===== src/rtl/sp_bram_rr_arbiter.sv =====
// Round-robin arbiter that shares one single-port, byte-write-enable BRAM among
// NUM_REQ requesters, with an optional zero-fill of the whole array after reset.
module sp_bram_rr_arbiter #(
    parameter int NUM_REQ       = 4,
    parameter int ADDR_WIDTH    = 10,
    parameter int DATA_WIDTH    = 32,
    parameter int INIT_ON_RESET = 1
) (
    input  logic                                 clk,
    input  logic                                 rst,
    input  logic [NUM_REQ-1:0]                   req_valid,
    input  logic [NUM_REQ-1:0]                   req_wr,
    input  logic [NUM_REQ*(DATA_WIDTH/8)-1:0]    req_be,
    input  logic [NUM_REQ*ADDR_WIDTH-1:0]        req_adr,
    input  logic [NUM_REQ*DATA_WIDTH-1:0]        req_wdat,
    output logic [NUM_REQ-1:0]                   req_ready,
    output logic [NUM_REQ-1:0]                   rsp_valid,
    output logic [DATA_WIDTH-1:0]                rsp_rdat,
    output logic                                 init_busy,
    output logic                                 ram_re,
    output logic [DATA_WIDTH/8-1:0]              ram_we,
    output logic [ADDR_WIDTH-1:0]                ram_adr,
    output logic [DATA_WIDTH-1:0]                ram_wdat,
    input  logic [DATA_WIDTH-1:0]                ram_rdat
);
    localparam int BE_W  = DATA_WIDTH / 8;
    localparam int PTR_W = (NUM_REQ > 1) ? $clog2(NUM_REQ) : 1;
    localparam int DEPTH = 1 << ADDR_WIDTH;
    localparam logic [ADDR_WIDTH:0] LAST_ADR = (ADDR_WIDTH + 1)'(DEPTH - 1);
    localparam logic [PTR_W-1:0]    LAST_REQ = PTR_W'(NUM_REQ - 1);

    typedef enum logic {ST_INIT, ST_RUN} state_t;

    state_t                 state_reg, state_next;
    logic [ADDR_WIDTH:0]    clr_reg, clr_next;
    logic [PTR_W-1:0]       ptr_reg, ptr_next;
    logic [NUM_REQ-1:0]     rsp_valid_reg, rsp_valid_next;

    logic [BE_W-1:0]        be_arr   [NUM_REQ];
    logic [ADDR_WIDTH-1:0]  adr_arr  [NUM_REQ];
    logic [DATA_WIDTH-1:0]  wdat_arr [NUM_REQ];

    logic                   gnt_found;
    logic [PTR_W-1:0]       gnt_idx;
    logic [PTR_W-1:0]       cand;

    genvar gi;
    generate
        for (gi = 0; gi < NUM_REQ; gi++) begin : g_unpack
            assign be_arr[gi]   = req_be[gi*BE_W +: BE_W];
            assign adr_arr[gi]  = req_adr[gi*ADDR_WIDTH +: ADDR_WIDTH];
            assign wdat_arr[gi] = req_wdat[gi*DATA_WIDTH +: DATA_WIDTH];
        end
    endgenerate

    // First valid requester at or after ptr, wrapping modulo NUM_REQ.
    always_comb begin
        gnt_found = 1'b0;
        gnt_idx   = '0;
        cand      = '0;
        for (int k = 0; k < NUM_REQ; k++) begin
            cand = PTR_W'((int'(ptr_reg) + k) % NUM_REQ);
            if (!gnt_found && req_valid[cand]) begin
                gnt_found = 1'b1;
                gnt_idx   = cand;
            end
        end
    end

    always_comb begin
        state_next     = state_reg;
        clr_next       = clr_reg;
        ptr_next       = ptr_reg;
        rsp_valid_next = '0;
        req_ready      = '0;
        ram_re         = 1'b0;
        ram_we         = '0;
        ram_adr        = '0;
        ram_wdat       = '0;
        if (!rst) begin
            case (state_reg)
                ST_INIT: begin
                    ram_we   = '1;
                    ram_adr  = clr_reg[ADDR_WIDTH-1:0];
                    clr_next = clr_reg + (ADDR_WIDTH + 1)'(1);
                    if (clr_reg == LAST_ADR) begin
                        state_next = ST_RUN;
                    end
                end
                ST_RUN: begin
                    if (gnt_found) begin
                        req_ready[gnt_idx] = 1'b1;
                        ptr_next = (gnt_idx == LAST_REQ) ? '0 : gnt_idx + PTR_W'(1);
                        ram_adr  = adr_arr[gnt_idx];
                        if (req_wr[gnt_idx]) begin
                            ram_we   = be_arr[gnt_idx];
                            ram_wdat = wdat_arr[gnt_idx];
                        end else begin
                            ram_re                  = 1'b1;
                            rsp_valid_next[gnt_idx] = 1'b1;
                        end
                    end
                end
            endcase
        end
    end

    always_ff @(posedge clk) begin
        if (rst) begin
            state_reg     <= (INIT_ON_RESET != 0) ? ST_INIT : ST_RUN;
            clr_reg       <= '0;
            ptr_reg       <= '0;
            rsp_valid_reg <= '0;
        end else begin
            state_reg     <= state_next;
            clr_reg       <= clr_next;
            ptr_reg       <= ptr_next;
            rsp_valid_reg <= rsp_valid_next;
        end
    end

    // RAM output is already registered; it only needs qualifying by the issuing read.
    assign rsp_valid = rsp_valid_reg;
    assign rsp_rdat  = (|rsp_valid_reg) ? ram_rdat : '0;
    assign init_busy = rst ? (INIT_ON_RESET != 0) : (state_reg == ST_INIT);

endmodule


===== config.mk =====
export PLATFORM = ihp-sg13g2
export DESIGN_NAME = sp_bram_rr_arbiter
export DESIGN_NICKNAME = d
export VERILOG_FILES = /design/src/rtl/sp_bram_rr_arbiter.sv
export SDC_FILE = /design/constraint.sdc
export NUM_CORES = 1
export LEC_CHECK = 0
export BUFFER_PORTS_ARGS = -buffer_cell sg13g2_buf_4
export CORE_UTILIZATION = 43
export DETAILED_ROUTE_END_ITERATION = 12
export GPL_TIMING_DRIVEN = 0
export PLACE_DENSITY = 0.89
export SETUP_SLACK_MARGIN = 0.4
export SLEW_MARGIN = 20
export SYNTH_ARGS = -nofsm -noshare
export SYNTH_HDL_FRONTEND = slang
export SYNTH_SLANG_ARGS = --single-unit

===== constraint.sdc =====
create_clock -name clk -period 2.9 [get_ports clk]
set_input_delay 0.145 -clock clk [delete_from_list [all_inputs] [get_ports clk]]
set_output_delay 0.145 -clock clk [all_outputs]
set_load 0.01 [all_outputs]

==> results.md, run 1 <==
* Overflow after GRT at 0
* Initial core utilization at 44.1%
* Detailed placer's ending HPWL at approximately 24 mm
* Crit. End Element: primary output
* Clock slew at reported path FFs at around 0.04 ns
* Primary FF master, synth: dfrbpq_1
* Number of synthesized register bits at 18
* Tap cells at 0
* Site row count at 28
* Final Cycle Share at between 80% and 90%
* Vias per cell at 5.76
* Total number of vias at between 4000 and 5000
* Cell family with most CP delay: buffers and inverters
* Crit path time final at ~2.4 ns
* X dimension of the die at 143 um
* Sequential element share of the synthesized area at 17.5%
* Post-route ant nets at 0
* Routed wire length at 26.0 mm
* Wire length on Metal4 at 1.82 mm
* Ant diodes at 0
* Finished Layout Cells at 767
* Die area at approximately 20000 um2
* Clock sink count at 18
* Mapped Area at 5040 um2
* CTS H-tree lvls at 2
* Synth warnings at 1
* Placed Cells at 760
* Io pins at 314
* DR WL/cell at 33.9 um
* F_max at about 420 MHz
* Layout cell share with drive strength beyond 1 at just under 50%
* Initial DRC count at around 360
* Clk_skew at 0.00434 ns
* Ordered list of cells on the worst path: buf_16 -> buf_1 -> and2_2 -> a221oi_1 -> nor3_1 -> a221oi_1 -> buf_8 -> buf_2 -> buf_16 -> buf_1 -> a21oi_2 -> buf_4
* Peak supply drop at 0.00132 V
* Relative slew margins at 85.2%
* Highest routed layer: Metal4
* Gate Count Post-Synth at 402
* Max-fanout violation count at 0
* Critical Path Start Type: flip-flop
* Vias in the first global route at between 4000 and 5000
* CTS tree: built
* Hold Crit Class: input pin to flip-flop
* Largest net degree at the start of global routing at 9
* Leak pwr at around 220 nW
* Cell at the slowest stage of the critical path: a221oi_1
* Routed wl Metal3 at 12.4 mm
* Worst slew pin tran at 0.372 ns
* Pre-CTS WS at 0.616 ns
* Crit-path max FO at 8
* # nets final at 993
* GPL Wtd Cong at around 0.7
* Critical path arrival at between 2 and 2.5 ns
* First-pass GRT wire length at between 30 and 40 mm
* Hold_ws at 0.0989 ns
* Power Dens Cells at 78.6 nW/um2
* Final Cell Area at 9960 um2
* Area growth syn-to-layout at 97.6%
* Hold_buf cts at 0
* Status: completed
* TNS Setup at 0 ns
* Kind of critical path: flip-flop to primary output
* Unique masters post-synth at 31
* Core Box Area at 11400 um2
* RSZ-0062 raised after global routing: false
* Post_cts resized at 1
* Max Buffers Root-to-Sink at 2
* Buffers plus inverters on the worst setup path at 7
* DRT Pass-1 Iters at 5
* Post-CTS Setup Bufs at 0
* CTS Buf Count at 5
* Critical Path RT at 2.76 ns
* Clk Tree Root Cell: buf_4
* Placed cell areas at 9870 um2
* Metal2 wire length at 11.8 mm
* Final Hold Fails at 0
* # port buffers at 308
* Post-Synthesis Mean Instance Area at 12.5 um2
* Max-slew violations at 0
* Global Route Usage Sum at approximately 16%
* Initial antenna violation count at 0
* Setup Viol. Count Final at 0
* Worst-Skew Late Latency at 0.19 ns
* Final worst slack at 0.527 ns
* CP max stage delay at 0.30 ns
* Die H at 143 um
* Max reg flops at 11
* # Max-Cap Violations at 0
* DRC violations left at 0
==> cells in the final DEF (no fill, tap or decap), drive strengths merged, types with 12 or more instances in the layout <==
cell type,count
a21oi,43
tiehi,18
buf,391
nand2,41
nor2,22
dfrbpq,18
nor2b,39
inv,12
a221oi,50
a22oi,14
o21ai,15
and2,58
==> path summary, 6_finish.rpt <==
kind	start	end	slack (ns)	cells after the start
worst max-delay path	ptr_reg[1]	ram_wdat[10]	0.53	12
worst max register to register	ptr_reg[1]	rsp_valid[3]	1.27	10
worst min-delay path	req_wr[2]	rsp_valid[2]	0.1	2
worst min register to register	clr_reg[7]	clr_reg[7]	0.36	2
==> per-stage QoR <==
stage	utilization (%)	total power, mW
3_5_place_dp	86.4	0.655
6_report	87.1	0.783
3_3_place_gp	84.3	0.635
2_1_floorplan	-	0.453
5_1_grt	87.1	0.812
4_1_cts	87.1	0.780
==> area by class of cell <==
| class | count | area (um2) |
|---|---|---|
| tie | 18 | 131 |
| fill | 416 | 1470 |
| buffer | 45 | 733 |
| clock inverter | 2 | 10.9 |
| multi-input combinational | 328 | 3360 |
| timing repair buffer | 341 | 4710 |
| inverter | 10 | 54.4 |
| clock buffer | 5 | 72.6 |
| sequential | 18 | 882 |
==> cells in the mapped netlist, types with 12 or more instances <==
cell type | number | area [um2]
a21oi_1 | 23 | 209
a21oi_2 | 20 | 290
a221oi_1 | 50 | 726
a22oi_1 | 14 | 152
and2_1 | 57 | 517
buf_1 | 12 | 87.1
buf_4 | 13 | 189
dfrbpq_1 | 18 | 882
nand2_1 | 41 | 298
nor2_1 | 21 | 152
nor2b_1 | 38 | 345
o21ai_1 | 15 | 136
==> cells by family after synthesis <==
kind of cell	Yosys count	synth area share (%)
AOI/OAI and AO/OA	124	30.5
DFF	18	17.5
other	1	0.144
buffers and inverters	55	15.6
xor gates and xnor gates	10	2.88
and+or+nand+nor	194	33.3
==> metal layers <==
layer / GRT usage (%) / vias up
Metal3: 27.7 / 249
Metal1: - / 2157
Metal2: 38.2 / 2013
Metal5: 0 / -
Metal4: 1.11 / 0
==> power breakdown <==
group | total, mW | internal, mW | switching (mW)
Clock | 0.127 | 0.0655 | 0.0619
Combinational | 0.315 | 0.208 | 0.106
Sequential | 0.341 | 0.339 | 0.00196
Power figures use the tool's default switching activity.
==> run 2, diff against run 1 <==
--- a/config.mk
+++ b/config.mk
@@ -5,11 +5,12 @@
 export SDC_FILE = /design/constraint.sdc
 export NUM_CORES = 1
 export LEC_CHECK = 0
+export ABC_AREA = 1
 export BUFFER_PORTS_ARGS = -buffer_cell sg13g2_buf_4
-export CORE_UTILIZATION = 43
+export CORE_UTILIZATION = 36
 export DETAILED_ROUTE_END_ITERATION = 12
 export GPL_TIMING_DRIVEN = 0
-export PLACE_DENSITY = 0.89
+export PLACE_DENSITY = 0.8
 export SETUP_SLACK_MARGIN = 0.4
 export SLEW_MARGIN = 20
 export SYNTH_ARGS = -nofsm -noshare
==> constraint.sdc (replaced) <==
create_clock -name clk -period 2 [get_ports clk]
set_input_delay 0.1 -clock clk [delete_from_list [all_inputs] [get_ports clk]]
set_output_delay 0.1 -clock clk [all_outputs]
set_load 0.01 [all_outputs]
==> run 2 against run 1 <==
  * The flow now finishes with violations (setup timing)
  * Synthesized cell count rose by 15%
  * First-iteration DRC count increased by 31%
  * Area after synthesis down 4.2%
  * Utilization rose by 1.2 points
  * Sequential power is 45% higher
  * Critical path type unchanged
  * Largest power group is now combinational logic
==> results.md, run 2 <==
* Status: finished with violations
* Failing checks: setup timing
* Hold Crit Class: input pin to flip-flop
* Pint at 0.997 mW (+63%)
* Vias per cell at 5.90 (+2.5%)
* Max Buffers Root-to-Sink at 2 (unchanged)
* Primary FF master, synth: dfrbpq_1
* # Max-Cap Violations at 0 (unchanged)
* Post-Synthesis Mean Instance Area at 10.4 um2 (-17%)
* Reg2reg start: ptr_reg[0]
* Initial DRC count at 469 (+31%)
* Final worst slack at -0.331 ns (-0.857 ns)
* Critical path arrival at 2.23 ns (about the same)
* Synth warnings at 1 (unchanged)
* Unique masters post-synth at 27 (-13%)
* Worst-Skew Late Latency at 0.19 ns (about the same)
* Max-slew violations at 0 (unchanged)
* Largest net degree at the start of global routing at 9 (unchanged)
* Final Cycle Share at 117%
* CTS tree: built
* Cell family with most CP delay: buffers and inverters
* Cell with the most instances after synthesis: nand2_1
* Setup crit start: ptr_reg[0]
* Critical Path RT at 1.90 ns (-0.86 ns)
* Clk_skew at 0.00396 ns (-0.000377 ns)
* Power Dens Cells at 117 nW/um2 (+48%)
* Sequential element share of the synthesized area at 18.3% (+0.78 points)
* Commonest non-fill, non-tap cell in the layout: buf_4
* Max reg flops at 11 (unchanged)
* Die H at 151 um (+5.3%)
* Cell at the slowest stage of the critical path: dfrbpq_2
* Share of total power in the clock network at 13.8% (-2.5 points)
* Pre-CTS WS at -0.681 ns (-1.30 ns)
* Final Hold Fails at 0 (unchanged)
* Largest family of logic cells by synthesized area: simple AND/OR/NAND/NOR gates
* Setup Viol. Count Final at 48 (+48)
* Peak supply drop at 0.00269 V (+100%)
* Sequential share of power at 36.7% (-6.8 points)
* Mapped Area at 4830 um2 (-4.2%)
* Multiplexer area fraction after synthesis at 0% (unchanged)
* Initial core utilization at 37.0% (-7.1 points)
* RSZ-0062 raised after global routing: true
* Cell taking the most area after synthesis: nand2_1
* Tap cells at 0 (unchanged)
* Synth area leaders: nand2_1 (20%), dfrbpq_1 (18%), a22oi_1 (17%)
* Number of synthesized register bits at 18 (unchanged)
* Clk Tree Root Cell: buf_4
* Detailed placer's ending HPWL at 23.3 mm (-0.85%)
* Buffers plus inverters on the worst setup path at 11 (+4)
* Site row count at 30 (+7.1%)
* Global Route Usage Sum at 16.2% (-0.27 points)
* DR WL/cell at 34.6 um (+2.0%)
* CP max stage delay at 0.19 ns (-0.11 ns)
* Kind of critical path: flip-flop to primary output
* Gate Count Post-Synth at 463 (+15%)
* Clock slew at reported path FFs at 0.04 ns (about the same)
* First-pass GRT wire length at 39.6 mm (+9.6%)
* Most frequent CP cell: buf_16
* Area growth syn-to-layout at 139%
* Logic pwr share at 49.5% (+9.3 points)
* # port buffers at 313 (+1.6%)
* Hold_buf cts at 0 (unchanged)
* Critical Path Start Type: flip-flop
* Crit-path max FO at 8 (unchanged)
* Final Power at 1.34 mW (+72%)
* Placed cell areas at 9730 um2 (-1.5%)
* Relative slew margins at 85.9% (+0.77 points)
* Simple logic cell fraction of the synthesized area at 47.9% (+15 points)
* Vias in the first global route at 4825 (+9.6%)
* GPL Wtd Cong at 0.612 (-11%)
* Hold_ws at 0.169 ns (+0.0699 ns)
* Crit. End Element: primary output
* CTS Buf Count at 5 (unchanged)
* Ant diodes at 0 (unchanged)
* DRC violations left at 0 (unchanged)
* Most frequent cells in the layout: buf_4 (305), nand2_1 (113), a22oi_1 (76)
* Post-synthesis compound-gate area fraction at 21.3% (-9.2 points)
* Hold path start: rst
* Crit path time final at 2.33 ns
* # nets final at 1098 (+11%)
* Max-fanout violation count at 0 (unchanged)
* Worst slew pin tran at 0.352 ns (-0.0192 ns)
* F_max at ~430 MHz
* X dimension of the die at 151 um (+5.3%)
* Core Box Area at 13100 um2 (+14%)
* Die area at 22700 um2 (+11%)
* Io pins at 314 (unchanged)
* Routed wire length at 30.2 mm (+16%)
* Leak pwr at 271 nW (+25%)
* Switching part of the total at 25.8% (+4.1 points)
* Post-synth top area share at 20.2% (+2.7 points)
* Final Cell Area at 11500 um2 (+16%)
* DRT Pass-1 Iters at 4 (-1)
* Clock sink count at 18 (unchanged)
* Net switching power at 0.347 mW (+100%)
* Overflow after GRT at 0 (unchanged)
* CTS H-tree lvls at 2 (unchanged)
* Post-route ant nets at 0 (unchanged)
* Ordered list of cells on the worst path: buf_8 -> buf_16 -> buf_16 -> xor2_1 -> nor2_2 -> nor2_2 -> nand3_1 -> nand3_1 -> buf_2 -> nor2_2 -> buf_8 -> buf_16 -> nand2_2 -> nand2_2 -> nor2_2 -> nor2b_2 -> buf_8 -> buf_16 -> buf_16 -> buf_16 -> and2_1 -> buf_8
* Xor and xnor area share after synthesis at 0.602% (-2.3 points)
* Total number of vias at 5149 (+17%)
* Layout cell share with drive strength beyond 1 at 50.7% (+2.3 points)
* Initial antenna violation count at 0 (unchanged)
* Top post-synthesis cells by count: nand2_1 (134), a22oi_1 (76), nor2b_1 (52)
-- run 2: changes by cell type in the layout (fill, tap and decap cells not counted), sizes merged, moves of 17 or more --
| cell | before | now |
|---|---|---|
| nor2 | 22 | 39 |
| a221oi | 50 | 1 |
| a22oi | 14 | 76 |
| nand2 | 41 | 138 |
| a21oi | 43 | 19 |
| buf | 391 | 423 |
| and2 | 58 | 32 |
-- run 2: routing by layer --
| metal | wire (um) | GRT usage (%) |
|---|---|---|
| Metal5 | 0 | 0 |
| Metal3 | 13000 | 25.1 |
| Metal4 | 2900 | 1.22 |
| Metal2 | 14200 | 40.3 |
-- run 2: final timing paths --
path | endpoint | slack, ns | depth (start not counted)
worst min-delay path | clr_reg[0] | 0.17 | 3
worst max-delay path | ram_wdat[28] | -0.33 | 22
worst max register to register | rsp_valid[0] | 0.03 | 19
worst min register to register | clr_reg[10] | 0.30 | 2
-- run 2: stage by stage --
| step | std cells | TNS (ns) | utilization [%] |
|---|---|---|---|
| final | 872 | -12.13 | 88.3 |
| after global routing | 872 | -18.91 | 88.3 |
| after CTS | 866 | -3.74 | 86.3 |
| after detailed placement | 825 | -22.84 | 74.5 |
| after global placement | 793 | 0 | 72.7 |
| after floorplan | 480 | 0 | - |
-- run 2: power groups by stage --
stage               Clock, mW  Sequential [mW]  Combinational (mW)
finish                  0.186            0.494               0.665
global route            0.208            0.493               0.696
CTS                     0.185            0.493               0.601
detailed placement          0            0.499               0.504
global placement            0            0.499               0.473
floorplan                   0            0.498               0.188
-- run 2: cells by family after synthesis --
kind of cell	after synthesis
AND/OR/NAND/NOR	285
flip-flops	18
XOR/XNOR	2
buffers and inverters	59
AO/OA/AOI/OAI	98
other	1
-- run 2: what timing repair did --
action	in CTS	in global routing
setup buffers	34	6
setup endpoints to repair	56	56
pin swaps	25	18
resized for setup	152	39
-- run 2: layout make-up --
type                    instances  area [um2]
repair buffers                385        6040
multi-input cells             385        3530
fillers                       420        1530
flip-flops and latches         18         884
plain buffers                  33         697
inverters                      26         163
tie cells                      18         131
clock buffers                   5        72.6
clock inverters                 2        10.9
-- run 2: worst min-delay path, delay by kind of cell --
kind          cells  cell delay (ns)
buf+inv           2             0.17
simple gates      1             0.05
==> run 3, diff against run 2 <==
--- a/config.mk
+++ b/config.mk
@@ -11,7 +11,6 @@
 export DETAILED_ROUTE_END_ITERATION = 12
 export GPL_TIMING_DRIVEN = 0
 export PLACE_DENSITY = 0.8
-export SETUP_SLACK_MARGIN = 0.4
 export SLEW_MARGIN = 20
 export SYNTH_ARGS = -nofsm -noshare
 export SYNTH_HDL_FRONTEND = slang
==> run 3 against run 2 <==
  * The flow still finishes with violations (setup timing)
  * Sequential power is essentially flat
  * Clock-buffer cell count is the same
  * Combinational power shrank 3%
  * Utilization shrank 0.44 points
  * Clock power grew 4%
  * Power shrank 0.68%
  * Die area is the same
  * Largest power group unchanged
  * Non-clock buffer count shrank 4
  * First-iteration DRC count grew 9.6%
  * Via count grew 1.1%
  * Clock skew grew 0.0039 ns
  * Cell count shrank 0.46%
==> results.md, run 3 (same netlist as run 2, synthesis figures left out) <==
* Status: finished with violations
* Failing checks: setup timing
* Net switching power at 0.351 mW (+1.2%)
* DRT Pass-1 Iters at 4 (unchanged)
* Initial DRC count at 514 (+9.6%)
* Site row count at 30 (unchanged)
* CTS Buf Count at 5 (unchanged)
* Total number of vias at 5207 (+1.1%)
* Die H at 151 um (unchanged)
* DR WL/cell at 35.1 um (+1.5%)
* Peak supply drop at 0.00370 V (+38%)
* Vias per cell at 6.00 (+1.6%)
* Wire length on Metal4 at 3.28 mm (+13%)
* Switching part of the total at 26.3% (+0.48 points)
* Critical Path Start Type: flip-flop
* Pint at 0.984 mW (-1.3%)
* Metal2 wire length at 14.0 mm (-2.0%)
* Relative slew margins at 84.7% (-1.3 points)
* Core Box Area at 13100 um2 (unchanged)
* Overflow after GRT at 0 (unchanged)
* Share of total power in the clock network at 14.6% (+0.8 points)
* CTS tree: built
* Initial antenna violation count at 0 (unchanged)
* Crit. End Element: primary output
* Placed Cells at 825 (unchanged)
* Kind of critical path: flip-flop to primary output
* Final Cell Area at 11500 um2 (-0.50%)
* DRC violations left at 0 (unchanged)
* GR Util Metal2 at 37.5% (-2.8 points)
* Final Cycle Share at 116% (-0.83 points)
* Clock sink count at 18 (unchanged)
* Crit path time final at 2.31 ns (-0.0167 ns)
* Max reg flops at 11 (unchanged)
* Largest net degree at the start of global routing at 9 (unchanged)
* Max-slew violations at 0 (unchanged)
* Sequential share of power at 36.9% (+0.2 points)
* Final Hold Fails at 0 (unchanged)
* Critical path arrival at 2.21 ns (-0.02 ns)
* Post-route ant nets at 0 (unchanged)
* Clk Tree Root Cell: buf_4
* Final design utilization at 87.8% (-0.44 points)
* First-pass GRT wire length at 37.6 mm (-5.0%)
* X dimension of the die at 151 um (unchanged)
* Setup Viol. Count Final at 48 (unchanged)
* Max Buffers Root-to-Sink at 2 (unchanged)
* Hold path depth at 3 (unchanged)
* Vias in the first global route at 4693 (-2.7%)
* Routed wl Metal3 at 13.2 mm (+1.4%)
* Detailed placer's ending HPWL at 23.3 mm (unchanged)
* Critical Path RT at 1.90 ns (about the same)
* RSZ-0062 raised after global routing: true
* Max-fanout violation count at 0 (unchanged)
* GPL Wtd Cong at 0.612 (unchanged)
* R2R depth at 17 (-2)
* Placed cell areas at 9730 um2 (unchanged)
* Logic pwr share at 48.5% (-1.0 points)
* Global Route Usage Sum at 15.2% (-0.99 points)
* CTS H-tree lvls at 2 (unchanged)
* Clk_skew at 0.00785 ns (+0.00389 ns)
* Crit-path max FO at 8 (unchanged)
* # nets final at 1094 (-0.36%)
* Hold Crit Class: input pin to flip-flop
* Top Usage Layer GRT: Metal2
* Final worst slack at -0.314 ns (+0.0167 ns)
* # port buffers at 313 (unchanged)
* Worst-Skew Late Latency at 0.19 ns (about the same)
* # Max-Cap Violations at 0 (unchanged)
* Hold_ws at 0.167 ns (-0.00175 ns)
* Hold_buf cts at 0 (unchanged)
* Metal4 GRT Util at 0.285% (-0.94 points)
* Clock slew at reported path FFs at 0.05 ns (about the same)
* Area growth syn-to-layout at 138%
* Tap cells at 0 (unchanged)
* Commonest non-fill, non-tap cell in the layout: buf_4
* Io pins at 314 (unchanged)
* Die area at 22700 um2 (unchanged)
* Initial core utilization at 37.0% (unchanged)
* Power Dens Cells at 116 nW/um2 (-0.18%)
* Worst slew pin tran at 0.384 ns (+0.0315 ns)
* Routed wire length at 30.5 mm (+1.1%)
* Ant diodes at 0 (unchanged)
* F_max at 432 MHz (+0.72%)
* Most frequent cells in the layout: buf_4 (302), nand2_1 (112), a22oi_1 (76)
* Metal3 GRT Util at 24.5% (-0.63 points)
* Fill cell count at 440 (+4.8%)
* Layout cell share with drive strength beyond 1 at 49.8% (-0.92 points)
* Finished Layout Cells at 868 (-0.46%)
* Leak pwr at 270 nW (-0.14%)
run 3: changes by cell type in the layout (fill, tap and decap cells not counted), moves of 3 or more:
cell     previous run  this run
a21oi_2             2         5
nor2b_1            46        49
nor2_1             22        27
buf_2              16        12
a21oi_1            17        14
buf_8              38        41
nor2_2             17        12
nor2b_2             7         4
buf_4             305       302
run 3: layout make-up:
type                       count  area [um2]  share of cell area (%)
sequential                    18         882                    7.68
clock buffer                   5        72.6                   0.633
multi-input combinational    385        3530                    30.7
clock inverter                 2        10.9                  0.0949
inverter                      26         161                    1.41
tie                           18         131                    1.14
buffer                        31         619                    5.39
timing repair buffer         383        6070                    52.9
run 3: path summary, 6_finish.rpt:
path | start | endpoint | slack (ns)
max | ptr_reg[0] | ram_wdat[14] | -0.31
min | rst | clr_reg[0] | 0.17
max reg2reg | ptr_reg[0] | rsp_valid[0] | 0.07
min reg2reg | clr_reg[10] | clr_reg[10] | 0.30
run 3: power groups by stage:
stage                     clock (mW)  sequential (mW)  combinational (mW)
after CTS                      0.185            0.493               0.576
after global routing           0.212            0.493               0.680
after global placement             0            0.499               0.473
after detailed placement           0            0.499               0.504
final                          0.194            0.493               0.648
after floorplan                    0            0.498               0.188
run 3: timing repair:
action,4_1_cts,5_1_grt
endpoints found under the setup margin,50,49
hold endpoints to repair,0,0
pin swaps,24,26
setup buffers,29,14
resized for setup,126,56
run 3: layer usage:
metal   vias up  part of all wire [%]
Metal1     2355                     -
Metal2     2455                    46
Metal3      393                    43
Metal4        4                    11
Metal5        -                  0.14
run 3: metrics by stage:
stage	TNS, ns	total power [mW]	setup slack, ns
after global routing	-20.22	1.38	-0.473
after global placement	0	0.972	0.293
after detailed placement	-22.84	1.00	-0.681
after floorplan	0	0.686	0.515
final	-12.74	1.34	-0.314
after CTS	-3.89	1.25	-0.131
run 3: critical path, cell delays in order (launching register included):
cell and delay [ns]:
dfrbpq_1 0.20, buf_8 0.10, buf_1 0.09, nand2_1 0.10, inv_1 0.07, nor2_2 0.06
nor2_2 0.08, nor2_2 0.08, nand3_1 0.06, nand3_1 0.13, buf_2 0.12, nor2_2 0.11
buf_16 0.11, nand2_2 0.04, nand2_2 0.05, nor2_2 0.05, nor2b_2 0.06, buf_8 0.09
buf_16 0.08, buf_16 0.07, buf_16 0.07, and2_1 0.10, buf_4 0.10
